File: config.mk
export PLATFORM = asap7
export DESIGN_NAME = servo_ramp
export DESIGN_NICKNAME = d
export VERILOG_FILES = /design/src/rtl/servo_ramp.sv
export SDC_FILE = /design/constraint.sdc
export NUM_CORES = 1
export LEC_CHECK = 0
export BUFFER_PORTS_ARGS = -buffer_cell BUFx4_ASAP7_75t_R
export CORE_ASPECT_RATIO = 0.9
export CORE_MARGIN = 2
export CORE_UTILIZATION = 60
export CORNER = BC
export DETAILED_ROUTE_END_ITERATION = 10
export GPL_TIMING_DRIVEN = 0
export PLACE_DENSITY = 0.91
export REMOVE_ABC_BUFFERS = 1
export SETUP_SLACK_MARGIN = 10.0
export SKIP_CTS_REPAIR_TIMING = 1
export SYNTH_ARGS = -nofsm -noshare
export SYNTH_HDL_FRONTEND = slang
export SYNTH_SLANG_ARGS = --single-unit
export TNS_END_PERCENT = 1
File: constraint.sdc
# times in ps, capacitances in fF
create_clock -name clk -period 440 [get_ports clk]
set_clock_uncertainty 20 [all_clocks]
set_input_delay 44 -clock clk [delete_from_list [all_inputs] [get_ports clk]]
set_output_delay 44 -clock clk [all_outputs]
set_load 0.5 [all_outputs]
File: src/rtl/servo_ramp.sv
// servo_ramp: slew-rate limiter in front of the SG90 PWM generator.
// It accepts a target pulse width over a valid/ready handshake and clamps
// it to the safe servo range. It then walks the registered setPwm output
// toward that target in bounded steps, one step every stepDiv+1 clocks.
module servo_ramp #(
  parameter logic [7:0] PWM_MIN = 8'd13,
  parameter logic [7:0] PWM_MAX = 8'd26,
  parameter logic [7:0] HOME    = 8'd19
) (
  input  logic        clk,
  input  logic        reset,
  input  logic        tgtValid,
  output logic        tgtReady,
  input  logic [7:0]  tgtPwm,
  input  logic [3:0]  stepSize,
  input  logic [23:0] stepDiv,
  output logic [7:0]  setPwm,
  output logic        busy,
  output logic        done,
  output logic        clampErr
);

  typedef enum logic [0:0] {
    ST_IDLE = 1'b0,
    ST_RAMP = 1'b1
  } state_t;

  state_t      state_q, state_d;
  logic [7:0]  setpwm_q, setpwm_d;
  logic [7:0]  target_q, target_d;
  logic [3:0]  step_q, step_d;
  logic [23:0] div_q, div_d;
  logic [23:0] tick_q, tick_d;
  logic        done_q, done_d;
  logic        clamp_err_q, clamp_err_d;
  logic        ready_q, busy_q;

  logic [7:0]        clamped_s;
  logic              out_of_range_s;
  logic signed [8:0] diff_s;
  logic [8:0]        mag_s;

  // Limit a requested pulse width to the legal servo window.
  function automatic logic [7:0] clamp_pwm(input logic [7:0] v);
    logic [7:0] r;
    if (v < PWM_MIN) begin
      r = PWM_MIN;
    end else if (v > PWM_MAX) begin
      r = PWM_MAX;
    end else begin
      r = v;
    end
    return r;
  endfunction

  // Report whether a requested pulse width falls outside the legal window.
  function automatic logic pwm_out_of_range(input logic [7:0] v);
    return (v < PWM_MIN) || (v > PWM_MAX);
  endfunction

  // Clamp the incoming command and form the signed distance to the target.
  always_comb begin
    clamped_s      = clamp_pwm(tgtPwm);
    out_of_range_s = pwm_out_of_range(tgtPwm);
    diff_s         = $signed({1'b0, target_q}) - $signed({1'b0, setpwm_q});
    if (diff_s[8]) begin
      mag_s = 9'(-diff_s);
    end else begin
      mag_s = 9'(diff_s);
    end
  end

  // Next-state, step and pulse logic of the IDLE/RAMP controller.
  always_comb begin
    state_d     = state_q;
    setpwm_d    = setpwm_q;
    target_d    = target_q;
    step_d      = step_q;
    div_d       = div_q;
    tick_d      = tick_q;
    done_d      = 1'b0;
    clamp_err_d = 1'b0;
    case (state_q)
      ST_IDLE: begin
        if (tgtValid) begin
          target_d    = clamped_s;
          clamp_err_d = out_of_range_s;
          step_d      = (stepSize == 4'd0) ? 4'd1 : stepSize;
          div_d       = stepDiv;
          tick_d      = 24'd0;
          if (clamped_s == setpwm_q) begin
            done_d = 1'b1;
          end else begin
            state_d = ST_RAMP;
          end
        end else begin
          state_d = ST_IDLE;
        end
      end
      ST_RAMP: begin
        if (tick_q == div_q) begin
          tick_d = 24'd0;
          if (mag_s <= {5'd0, step_q}) begin
            // Remaining distance fits in one step: land exactly on target.
            setpwm_d = target_q;
            state_d  = ST_IDLE;
            done_d   = 1'b1;
          end else if (diff_s[8]) begin
            setpwm_d = setpwm_q - {4'd0, step_q};
          end else begin
            setpwm_d = setpwm_q + {4'd0, step_q};
          end
        end else begin
          tick_d = tick_q + 24'd1;
        end
      end
      default: begin
        state_d = ST_IDLE;
      end
    endcase
  end

  // State and output registers; reset parks the servo at HOME immediately.
  always_ff @(posedge clk or posedge reset) begin
    if (reset) begin
      state_q     <= ST_IDLE;
      setpwm_q    <= HOME;
      target_q    <= HOME;
      step_q      <= 4'd1;
      div_q       <= 24'd0;
      tick_q      <= 24'd0;
      done_q      <= 1'b0;
      clamp_err_q <= 1'b0;
      ready_q     <= 1'b1;
      busy_q      <= 1'b0;
    end else begin
      state_q     <= state_d;
      setpwm_q    <= setpwm_d;
      target_q    <= target_d;
      step_q      <= step_d;
      div_q       <= div_d;
      tick_q      <= tick_d;
      done_q      <= done_d;
      clamp_err_q <= clamp_err_d;
      ready_q     <= (state_d == ST_IDLE);
      busy_q      <= (state_d == ST_RAMP);
    end
  end

  assign setPwm   = setpwm_q;
  assign tgtReady = ready_q;
  assign busy     = busy_q;
  assign done     = done_q;
  assign clampErr = clamp_err_q;

endmodule
==> results of run 1 <==
## per-stage QoR
step                total power [mW]  instances
finish                         0.601        683
global route                   0.615        683
CTS                            0.593        654
detailed placement             0.424        638
global placement               0.419        636
floorplan                      0.395        514
## kinds of logic after synthesis
kind of cell	synth area share (%)
compound gates	18.5
xor+xnor	13.3
fa+ha+maj	2.46
buf+inv	5.11
flops	38.7
other cells	0.0646
simple gates	22.0
## power breakdown
group,switching [mW],total [mW],internal (mW),leakage [nW]
Combinational,0.0622,0.175,0.113,39.0
Clock,0.0896,0.173,0.0830,1.37
Sequential,0.0395,0.253,0.214,7.87
## final cells by class
class / count / area share [%]
multi-input cells: 338 / 47.2
inverters: 38 / 2.15
clock inverters: 4 / 0.434
flip-flops and latches: 69 / 32.4
clock buffers: 12 / 1.73
repair buffers: 81 / 9.76
well taps: 72 / 2.60
tie cells: 69 / 3.74
## cell usage in the layout, fill, tap and decap left out, types with 4 or more instances in the layout
cell type and count:
AND2x2_ASAP7_75t_R 12, INVx1_ASAP7_75t_R 35, MAJx2_ASAP7_75t_R 8, NOR2x1_ASAP7_75t_R 4, OA21x2_ASAP7_75t_R 39, AOI21x1_ASAP7_75t_R 6
OR3x1_ASAP7_75t_R 21, AND4x1_ASAP7_75t_R 8, OA211x2_ASAP7_75t_R 6, AO21x1_ASAP7_75t_R 23, BUFx4_ASAP7_75t_R 59, OR4x1_ASAP7_75t_R 17
XOR2x2_ASAP7_75t_R 31, OR2x2_ASAP7_75t_R 12, DFFASRHQNx1_ASAP7_75t_R 69, AO22x1_ASAP7_75t_R 4, OAI21x1_ASAP7_75t_R 18, AND3x1_ASAP7_75t_R 22
XNOR2x2_ASAP7_75t_R 25, NAND2x1_ASAP7_75t_R 53, BUFx2_ASAP7_75t_R 29, TIEHIx1_ASAP7_75t_R 69
## flip-flops by register name, indices dropped and copies added (netlist names)
signal	flops
tick_q	24
setPwm	8
div_q	24
done	1
target_q	5
tgtReady	1
busy	1
clampErr	1
step_q	4
## layer usage
metal	track usage, %	share of wire [%]	routed length (µm)
M5	2.39	4.0	54
M7	0	0	0
M6	0	0	0
M3	15.7	52	697
M2	15.9	33	443
M4	2.22	11	144
## worst paths after layout
kind,start,end,slack [ps],cells past startpoint
worst max register to register,setPwm[0],setPwm[3],21,13
min in group clk,stepDiv[11],div_q[11],5,3
worst min-delay path,reset,div_q[3],1,2
worst max-delay path,setPwm[0],setPwm[3],21,13
max in group asynchronous,reset,tgtReady,313,3
worst min register to register,tick_q[19],tick_q[19],29,1
==> impl.org, run 1 <==
** STA
- Number of max-slew violations in the final report :: 0
- Minimum clock period :: 419 ps
- Summed over all failing endpoints, the final setup total negative slack is 0 ps.
- FMAX :: 2390 MHz
- For the pin with the worst max-slew slack, the measured transition is roughly 130 ps.
- In this run the tightest slew margin relative to its limit is 60.9%.
- Hold slack final :: 1.13 ps
- Period Utilization, post-route :: 95.1%
- Setup repair after global routing left no endpoint under its margin.
- Setup slack closes at 21.4 ps.
- Setup violations remaining at the end of the flow were counted as 0.
- The final hold violation count came to 0.

** Cells and area
- With fillers left out, the area of the finished cells amounts to 80.7 µm².
- At the end of the flow, the number of nets in the layout was between 600 and 700.
- The repair_antennas step left the layout with diodes totalling 0.
- Cells with a size suffix above 1 make up 40.4% of the layout.
- Post-layout utilization of the core :: 74.6%
- Fill cell total of the finished layout :: 486
- Registers take roughly 26 µm².
- Relative to the synthesized area, the layout overhead comes to 19.3%.
- Multi-input combinational cell area :: 38.1 µm²

** Route
- The final route contains 4,859 vias.
- For this block, the initial DRC count from the detailed router was 154.
- Drt wl/cell :: between 1.5 and 2 µm
- Vias per inst :: 7.11
- Once detail routing completed, the nets flagged for antenna violations numbered 0.
- Final wirelength :: 1.34 mm
- The first detailed-routing pass took 4 iterations.
- For this run, design rule violations remaining after detail routing come to 0.

** Worst setup path
- Data arrives at the worst endpoint at 431 ps.
- Crit. End Element :: flop
- The critical path in this run is classified as reg2reg.
- Number of buffer and inverter instances along the worst setup path :: 2
- Of all nets on the critical path, the largest fanout is 12.
- Cell family with the largest share of critical-path delay :: simple AND/OR/NAND/NOR gates
- In this design, the stage delay of the slowest critical-path cell is between 60 and 70 ps.
- The worst setup path is launched from a flop.
- Critical path cell sequence :: INVx1 -> NAND2x1 -> FAx1 -> FAx1 -> INVx1 -> AND3x1 -> NAND2x1 -> OR4x1 -> AND4x1 -> OA221x2 -> OR2x2 -> OA211x2 -> AOI21x1
- The largest individual stage delay along the critical path comes from the cell DFFASRHQNx1_ASAP7_75t_R.
- For the worst setup path, the data required time is 453 ps.

** Yosys
- In the post-synthesis netlist, the cell with the most instances is DFFASRHQNx1_ASAP7_75t_R.
- Total of warnings raised by yosys :: 1
- In the synthesized netlist, the number of instances is 469.
- Dominant cells by area after synthesis :: DFFASRHQNx1_ASAP7_75t_R (39%), XOR2x2_ASAP7_75t_R (7.3%), NAND2x1_ASAP7_75t_R (7.0%)
- Sequential share of the synthesized area :: 38.7%
- The most used flip-flop cell after synthesis is DFFASRHQNx1_ASAP7_75t_R.
- Area share of the largest cell type after synthesis :: 38.7%
- In this run the cell area of the synthesized design comes to 67.7 µm².
- List of most frequent post-synthesis cells :: DFFASRHQNx1_ASAP7_75t_R (69), NAND2x1_ASAP7_75t_R (54), OA21x2_ASAP7_75t_R (39), INVx1_ASAP7_75t_R (36), XOR2x2_ASAP7_75t_R (31)
- In the synthesized netlist the async set-or-reset flop fraction comes to 100%.
- The synthesized design spends more area on one cell type than any other, namely DFFASRHQNx1_ASAP7_75t_R.
- Count of state elements after synthesis :: between 60 and 70
- The synthesized netlist contains 42 unique library cells.
- Synthesized area per cell :: 0.144 µm²

** Global routing
- Overall routing resource usage :: roughly 7.4%
- Remaining Overflow, GRT :: 0
- Wire length of the first global-routing pass :: around 2.1 mm
- The via count of the first global-routing pass is 4,343.
- Entering global routing, the biggest net connects 39 pins.

** Floorplan
- 51 I/O pins were placed.
- The die is about 14 µm tall.
- Once the floorplan was initialized, standard cells occupied 62.6% of the core.
- Rows :: 36
- The region available for standard cell placement spans 108 µm².
- The die covers 214 µm².
- Width of the chip :: 15.2 µm

** Placed design
- The congestion estimate from routability-driven global placement came to approximately 0.55.
- Buffers placed on the I/O ports in this run total 50.
- Area of placed instances :: 76.8 µm²
- Total half-perimeter wirelength after legalization and detailed placement :: 999 µm
- Prior to clock tree synthesis, the placed netlist has a worst setup slack of 21.2 ps.

** Clock tree
- TritonCTS built the clock tree.
- The H-tree generated during clock tree synthesis spans 3 levels.
- The clock passes through at most 2 buffers.
- Clock transition at path regs :: 19 ps
- For the worst-skew pair, the clock arrives at the later sink with an insertion delay of 48 ps.
- The cell sitting at the root of the clock tree is a BUFx4_ASAP7_75t_R.
- In this run, CTS created clock tree buffers numbering 9.
- Clock Sink Count :: 69

** Pwr
- The analysis attributes to cell leakage a power of just under 50 nW.
- Largest vdd supply drop :: 0.00303 V
- For this design the ratio of total power to cell area is roughly 7400 nW/µm².

** Flow run
- The tool flagged a number of max-cap violations equal to 0.

** Min path
- In this run the worst hold path is classified as in2async.

** Status
- The run finished with clean final reports.
Power figures use the tool's default switching activity.
==> inputs of run 2 (changes only) <==
--- a/config.mk
+++ b/config.mk
@@ -6,7 +6,6 @@
 export NUM_CORES = 1
 export LEC_CHECK = 0
 export BUFFER_PORTS_ARGS = -buffer_cell BUFx4_ASAP7_75t_R
-export CORE_ASPECT_RATIO = 0.9
 export CORE_MARGIN = 2
 export CORE_UTILIZATION = 60
 export CORNER = BC
==> run 2 against run 1 <==
  * Count of clock-buffer cells in the layout up 2
  * Non-clock buffer count up 5
  * Highest routed layer unchanged
  * Largest cell class unchanged
  * Flip-flop and latch count unchanged
==> impl.org, run 2 (synthesis gave the netlist of run 1 again) <==
** Min path
- The type of the worst min-delay path was in2reg (was in2async).

** Floorplan
- I/O pin count :: 51 (unchanged)
- Die extent in y :: 14.6 µm (was 14.1 µm)
- Area enclosed by the die boundary :: 214 µm² (about the same)
- Rows :: 38 (was 36)
- The area of the core was 108 µm² (about the same).
- The width of the die came to 14.6 µm (was 15.2 µm).
- Starting utilization of the core area :: 62.6% (about the same)

** Placed design
- The detailed placement HPWL came to 992 µm (was 999 µm).
- The number of placed cells counting well taps was 643 (was 638).
- Gp weighted congestion :: 0.529 (was 0.552)
- Post-placement worst setup slack :: 24.0 ps (was 21.2 ps)
- The count of input and output buffers is 50 (unchanged).
- The cell area reported after detailed placement was 77.3 µm² (was 76.8 µm²).

** Clock tree
- CTS max path bufs :: 2 (unchanged)
- Number of buffers created by CTS :: 9 (unchanged)
- TritonCTS clock tree :: built (unchanged)
- Clock latency on the worst-skew pair :: 46 ps (was 48 ps)
- Clock Sink Count :: 69 (unchanged)
- The clock edge transition at the registers on the reported setup and hold paths is 26 ps (was 19 ps).
- The deepest level of the CTS H-tree is 3 (unchanged).
- Master cell of the clock root buffer :: BUFx2_ASAP7_75t_R (was BUFx4_ASAP7_75t_R)

** Route
- Vias per inst :: 7.01 (was 7.11)
- The M4 layer wire length in the routed design was 119 µm (was 144 µm).
- Antenna Nets Post-Route :: 0 (unchanged)
- The iteration count of the initial detailed-routing pass was 3 (was 4).
- The final wirelength was 1.35 mm (was 1.34 mm).
- Remaining routing DRC violations :: 0 (unchanged)
- The DRC violation total after the first TritonRoute iteration came to 109 (was 154).
- The number of vias after detailed routing was 4,851 (was 4,859).
- The average wire per cell in the routed design was 1.95 µm (was 1.96 µm).
- Total routed wire length on the M2 layer :: 432 µm (was 443 µm)
- Top Layer Used :: M5 (unchanged)
- M3 Wirelength :: 744 µm (was 697 µm)

** Flow run
- The max capacitance violation total was 0 (unchanged).

** STA
- The post-route clock period utilization was 92.8% (was 95.1%).
- The highest attainable clock frequency was 2450 MHz (was 2390 MHz).
- The final hold violation count was 0 (unchanged).
- The relative slew slack is 66.8% (was 60.9%).
- The time the worst path needs with I/O delays and setup was 408 ps (was 419 ps).
- The slew at the pin closest to its max-slew limit came to 106 ps (was 125 ps).
- RSZ-0062 raised after global routing :: no (unchanged)
- Final Setup Violations :: 0 (unchanged)
- The final setup slack of the worst path is 31.8 ps (was 21.4 ps).
- The final worst hold slack was 5.98 ps (was 1.13 ps).
- Number of max-slew violations in the final report :: 0 (unchanged)
- The accumulated negative setup slack came to 0 ps (unchanged).

** Pwr
- Largest vdd supply drop :: 0.00305 V (was 0.00303 V)
- The static leakage is 48.9 nW (was 48.3 nW).
- The power density over the cells came to 7300 nW/µm² (was 7440 nW/µm²).

** Cells and area
- The total number of nets in the final design came to 653 (was 648).
- Finished layout cell area :: 81.4 µm² (was 80.7 µm²)
- Ant diodes :: 0 (unchanged)
- Final instance count without filler cells :: 692 (was 683)
- The share of post-route cells with drive strength above 1 is 40.9% (was 40.4%).
- Most frequent cells in the layout :: DFFASRHQNx1_ASAP7_75t_R (69), TIEHIx1_ASAP7_75t_R (69), NAND2x1_ASAP7_75t_R (53) (was DFFASRHQNx1_ASAP7_75t_R (69), TIEHIx1_ASAP7_75t_R (69), BUFx4_ASAP7_75t_R (59))
- Synth-to-Final Area Change :: 20.3% (was 19.3%)

** Worst setup path
- The critical-path maximum fanout is 12 (unchanged).
- Crit start category :: flop (unchanged)
- The required time reported for the critical path endpoint came to 452 ps (was 453 ps).
- Worst endpoint data arrival time :: 421 ps (was 431 ps)
- Crit. End Element :: flop (unchanged)
- The start-to-end type of the worst setup path is reg2reg (unchanged).

** Global routing
- Wire length of the first global-routing pass :: 2.09 mm (was 2.10 mm)
- Overall routing resource usage :: 7.41% (was 7.45%)
- Pin count of the biggest net entering global routing :: 43 (was 39)
- Vias in the first global route :: 4,355 (was 4,343)
- Remaining Overflow, GRT :: 0 (unchanged)

** Status
- Status: finished clean (unchanged).
-- run 2: cell count changes in the layout (fill, tap and decap cells not counted), moves of 2 or more --
cell	before	now
BUFx2_ASAP7_75t_R	29	40
BUFx3_ASAP7_75t_R	1	3
BUFx4_ASAP7_75t_R	59	50
INVx5_ASAP7_75t_R	2	0
-- run 2: cell type report --
type / count / area [µm²]
timing repair buffer: 86 / 8.51
fill: 497 / 26.6
clock inverter: 2 / 0.146
tap: 76 / 2.22
clock buffer: 14 / 1.55
tie: 69 / 3.02
sequential: 69 / 26.2
inverter: 38 / 1.74
multi-input combinational: 338 / 38.1
-- run 2: per-stage QoR --
step / power (mW) / utilization, %
finish: 0.594 / 75.3
global route: 0.611 / 75.3
CTS: 0.587 / 73.1
detailed placement: 0.424 / 71.5
global placement: 0.419 / 70.6
floorplan: 0.395 / -
-- run 2: final timing paths --
kind,slack (ps),start,cells after the start,to
max in group asynchronous,331,reset,5,tgtReady
worst min-delay path,6,stepDiv[14],3,div_q[14]
min in group asynchronous,8,reset,4,setPwm[7]
worst max-delay path,32,setPwm[0],14,setPwm[6]
worst max register to register,32,setPwm[0],14,setPwm[6]
worst min register to register,30,div_q[2],2,div_q[2]
-- run 2: metal layers --
metal | track usage, % | vias to the layer above
M1 | - | 1809
M2 | 15.0 | 2667
M3 | 16.5 | 331
M4 | 2.06 | 44
M5 | 2.26 | 0
M6 | 0 | 0
M7 | 0 | -
-- run 2: critical path, stage by stage (launching register included) --
cell	delay, ps
DFFASRHQNx1_ASAP7_75t_R	54
INVx1_ASAP7_75t_R	18
NAND2x1_ASAP7_75t_R	14
FAx1_ASAP7_75t_R	26
FAx1_ASAP7_75t_R	47
BUFx3_ASAP7_75t_R	19
INVx1_ASAP7_75t_R	9
AND3x1_ASAP7_75t_R	22
AO21x1_ASAP7_75t_R	14
XNOR2x2_ASAP7_75t_R	26
AO22x1_ASAP7_75t_R	20
OA221x2_ASAP7_75t_R	38
INVx2_ASAP7_75t_R	19
AND4x1_ASAP7_75t_R	23
AO22x1_ASAP7_75t_R	18
-- run 2: power breakdown --
part	switching (mW)	internal, mW
sequential	0.0391	0.213
clock	0.0830	0.0833
combinational	0.0618	0.114
==> inputs of run 3 (changes only) <==
--- a/config.mk
+++ b/config.mk
@@ -11,7 +11,7 @@
 export CORNER = BC
 export DETAILED_ROUTE_END_ITERATION = 10
 export GPL_TIMING_DRIVEN = 0
-export PLACE_DENSITY = 0.91
+export PLACE_DENSITY = 0.82
 export REMOVE_ABC_BUFFERS = 1
 export SETUP_SLACK_MARGIN = 10.0
 export SKIP_CTS_REPAIR_TIMING = 1
==> run 3 against run 2 <==
  * Non-clock buffer count is 2 lower
  * Critical endpoint is now setPwm[3]
  * Critical path type unchanged
  * Flip-flop and latch count stayed put
  * Count of clock-buffer cells in the layout grew 2
  * Via count shrank 2.2%
  * First-iteration DRC count down 25%
  * Fmax is 1.1% higher
  * Design area is 0.61% lower
  * Sequential share of layout area is 0.20 points higher
  * Register-to-register slack better by 5 ps
  * Die area stayed put
==> impl.org, run 3 (synthesis gave the netlist of run 1 again) <==
** Status
- Status :: finished clean (unchanged)

** Clock tree
- The number of clock sinks is 69 (unchanged).
- TritonCTS clock tree :: built (unchanged)
- The clock edge transition at the registers on the reported setup and hold paths is 26 ps (about the same).
- The worst-case clock buffer depth was 2 (unchanged).
- Level count of the clock H-tree :: 3 (unchanged)
- The insertion delay of the later-clocked pin in the worst-skew pair is 46 ps (about the same).
- The total CTS buffers is 9 (unchanged).
- Master cell of the clock root buffer :: BUFx2_ASAP7_75t_R (unchanged)

** STA
- Measured slew at the worst slew-check pin :: 139 ps (was 106 ps)
- RSZ-0062 raised after global routing: no (unchanged).
- The post-route clock period utilization came to 91.7% (was 92.8%).
- Relative slew margins :: 56.6% (was 66.8%)
- Hold slack final :: 2.17 ps (was 5.98 ps)
- The final hold violation count is 0 (unchanged).
- The time the worst path needs with I/O delays and setup was 404 ps (was 408 ps).
- The number of pins exceeding their max-slew limit in the final report was 0 (unchanged).
- Total Neg Setup Slack :: 0 ps (unchanged)
- The highest attainable clock frequency is 2480 MHz (was 2450 MHz).
- The number of setup violations in the final report was 0 (unchanged).

** Route
- Count of vias placed by the detailed router :: 4,746 (was 4,851)
- The M2 layer wirelength in the final routing was 433 µm (was 432 µm).
- The detailed-route DRC error count was 0 (unchanged).
- Drt wl/cell :: 1.83 µm (was 1.95 µm)
- Vias per inst :: 6.88 (was 7.01)
- Final wirelength :: 1.27 mm (was 1.35 mm)
- The DRC violation total after the first TritonRoute iteration came to 82 (was 109).
- The post-detailed-route count of antenna-violating nets was 0 (unchanged).
- Amount of wire on M4 after detailed routing :: 103 µm (was 119 µm)
- The iteration count of the initial detailed-routing pass is 3 (unchanged).
- The routed length on M3 was 677 µm (was 744 µm).

** Pwr
- Total Power Consumption :: 0.579 mW (was 0.594 mW)
- Pwr dens :: 7150 nW/µm² (was 7300 nW/µm²)
- The static leakage is 48.5 nW (was 48.9 nW).
- Largest vdd supply drop :: 0.00299 V (was 0.00305 V)

** Worst setup path
- The beginning of the worst register-to-register path is setPwm[0] (unchanged).
- Crit-path max FO :: 12 (unchanged)
- The element type at the critical path start is a flop (unchanged).
- Worst endpoint data arrival time :: 415 ps (was 421 ps)
- The required time reported for the critical path endpoint came to 451 ps (was 452 ps).
- The depth of the worst register-to-register path was 14 (unchanged).
- Crit. End Element :: flop (unchanged)
- Worst reg2reg path endpoint :: setPwm[3] (was setPwm[6])
- The start-to-end type of the worst setup path is reg2reg (unchanged).
- R2R Setup Slk :: 36 ps (was 32 ps)

** Floorplan
- Core area :: 108 µm² (unchanged)
- The width of the die is 14.6 µm (unchanged).
- The number of placed I/O pins came to 51 (unchanged).
- Rows :: 38 (unchanged)
- The floorplan die area is 214 µm² (unchanged).
- The starting density of the core was 62.6% (unchanged).
- The die height came to 14.6 µm (unchanged).

** Cells and area
- The number of antenna cells inserted came to 0 (unchanged).
- Most frequent cells in the layout :: DFFASRHQNx1_ASAP7_75t_R (69), TIEHIx1_ASAP7_75t_R (69), NAND2x1_ASAP7_75t_R (53) (unchanged)
- The total number of nets in the final design was 651 (was 653).
- Share of cells above drive strength 1 :: 40.7% (was 40.9%)
- The final design instance area without fill was 80.9 µm² (was 81.4 µm²).
- The number of fill cells was 586 (was 497).
- Synth-to-Final Area Change :: 19.6% (was 20.3%)

** Global routing
- The first-pass GRT wire length came to 2.04 mm (was 2.09 mm).
- The total global routing overflow came to 0 (unchanged).
- Overall routing resource usage :: 7.18% (was 7.41%)
- The via count of the first global-routing pass is 4,272 (was 4,355).
- Pin count of the biggest net entering global routing :: 42 (was 43)

** Flow run
- The max capacitance violation total was 0 (unchanged).

** Placed design
- Number of buffer cells added on primary ports :: 50 (unchanged)
- Area of placed instances :: 76.9 µm² (was 77.3 µm²)
- Gp weighted congestion :: 0.544 (was 0.529)
- Total half-perimeter wirelength after legalization and detailed placement :: 969 µm (was 992 µm)

** Min path
- The type of the worst min-delay path is in2async (was in2reg).
==> run 3: worst max path at each step <==
stage / end / start / depth (start not counted) / slack [ps]
after floorplan: setPwm[3] / setPwm[0] / 13 / 50
after global placement: setPwm[6] / setPwm[0] / 13 / 19
after global routing: setPwm[6] / setPwm[0] / 14 / 26
after detailed placement: setPwm[6] / setPwm[0] / 13 / 15
final: setPwm[3] / setPwm[0] / 14 / 36
after CTS: setPwm[3] / setPwm[0] / 13 / 10
==> run 3: through the flow <==
step,std cells,setup slack (ps),util [%]
after floorplan,514,49.7,-
after global placement,640,19.0,70.6
after detailed placement,642,14.5,71.2
after CTS,658,10.5,72.7
after global routing,690,25.6,74.9
final,690,36.4,74.9
==> run 3: layout make-up <==
class                   instances  area (µm²)  share of cell area [%]
multi-input cells             338        38.1                    47.1
repair buffers                 84        8.14                    10.1
clock buffers                  16        1.57                    1.95
inverters                      38        1.74                    2.14
tie cells                      69        3.02                    3.73
flip-flops and latches         69        26.2                    32.3
well taps                      76        2.22                    2.74
==> run 3: critical path, cell delays in order (launching register included) <==
cell,delay [ps]
DFFASRHQNx1_ASAP7_75t_R,54
INVx1_ASAP7_75t_R,17
NAND2x1_ASAP7_75t_R,14
FAx1_ASAP7_75t_R,28
FAx1_ASAP7_75t_R,47
BUFx3_ASAP7_75t_R,19
INVx1_ASAP7_75t_R,9
AND3x1_ASAP7_75t_R,22
AO21x1_ASAP7_75t_R,14
XNOR2x2_ASAP7_75t_R,25
AO22x1_ASAP7_75t_R,19
OA221x2_ASAP7_75t_R,39
OR2x2_ASAP7_75t_R,22
OA211x2_ASAP7_75t_R,26
AOI21x1_ASAP7_75t_R,9
==> run 3: layer usage <==
layer	vias up	part of all wire, %	global-route usage (%)
M5	0	4.1	2.83
M1	1805	-	-
M4	41	8.1	1.75
M2	2643	34	14.8
M6	0	0	0
M3	257	53	15.4
M7	-	0	0
==> run 3: report_power, final <==
part	switching (mW)	total, mW	leakage, nW	internal [mW]
Clock	0.0782	0.154	1.13	0.0762
Sequential	0.0385	0.251	7.87	0.213
Combinational	0.0599	0.173	39.5	0.113
Total	0.177	0.579	48.5	0.402
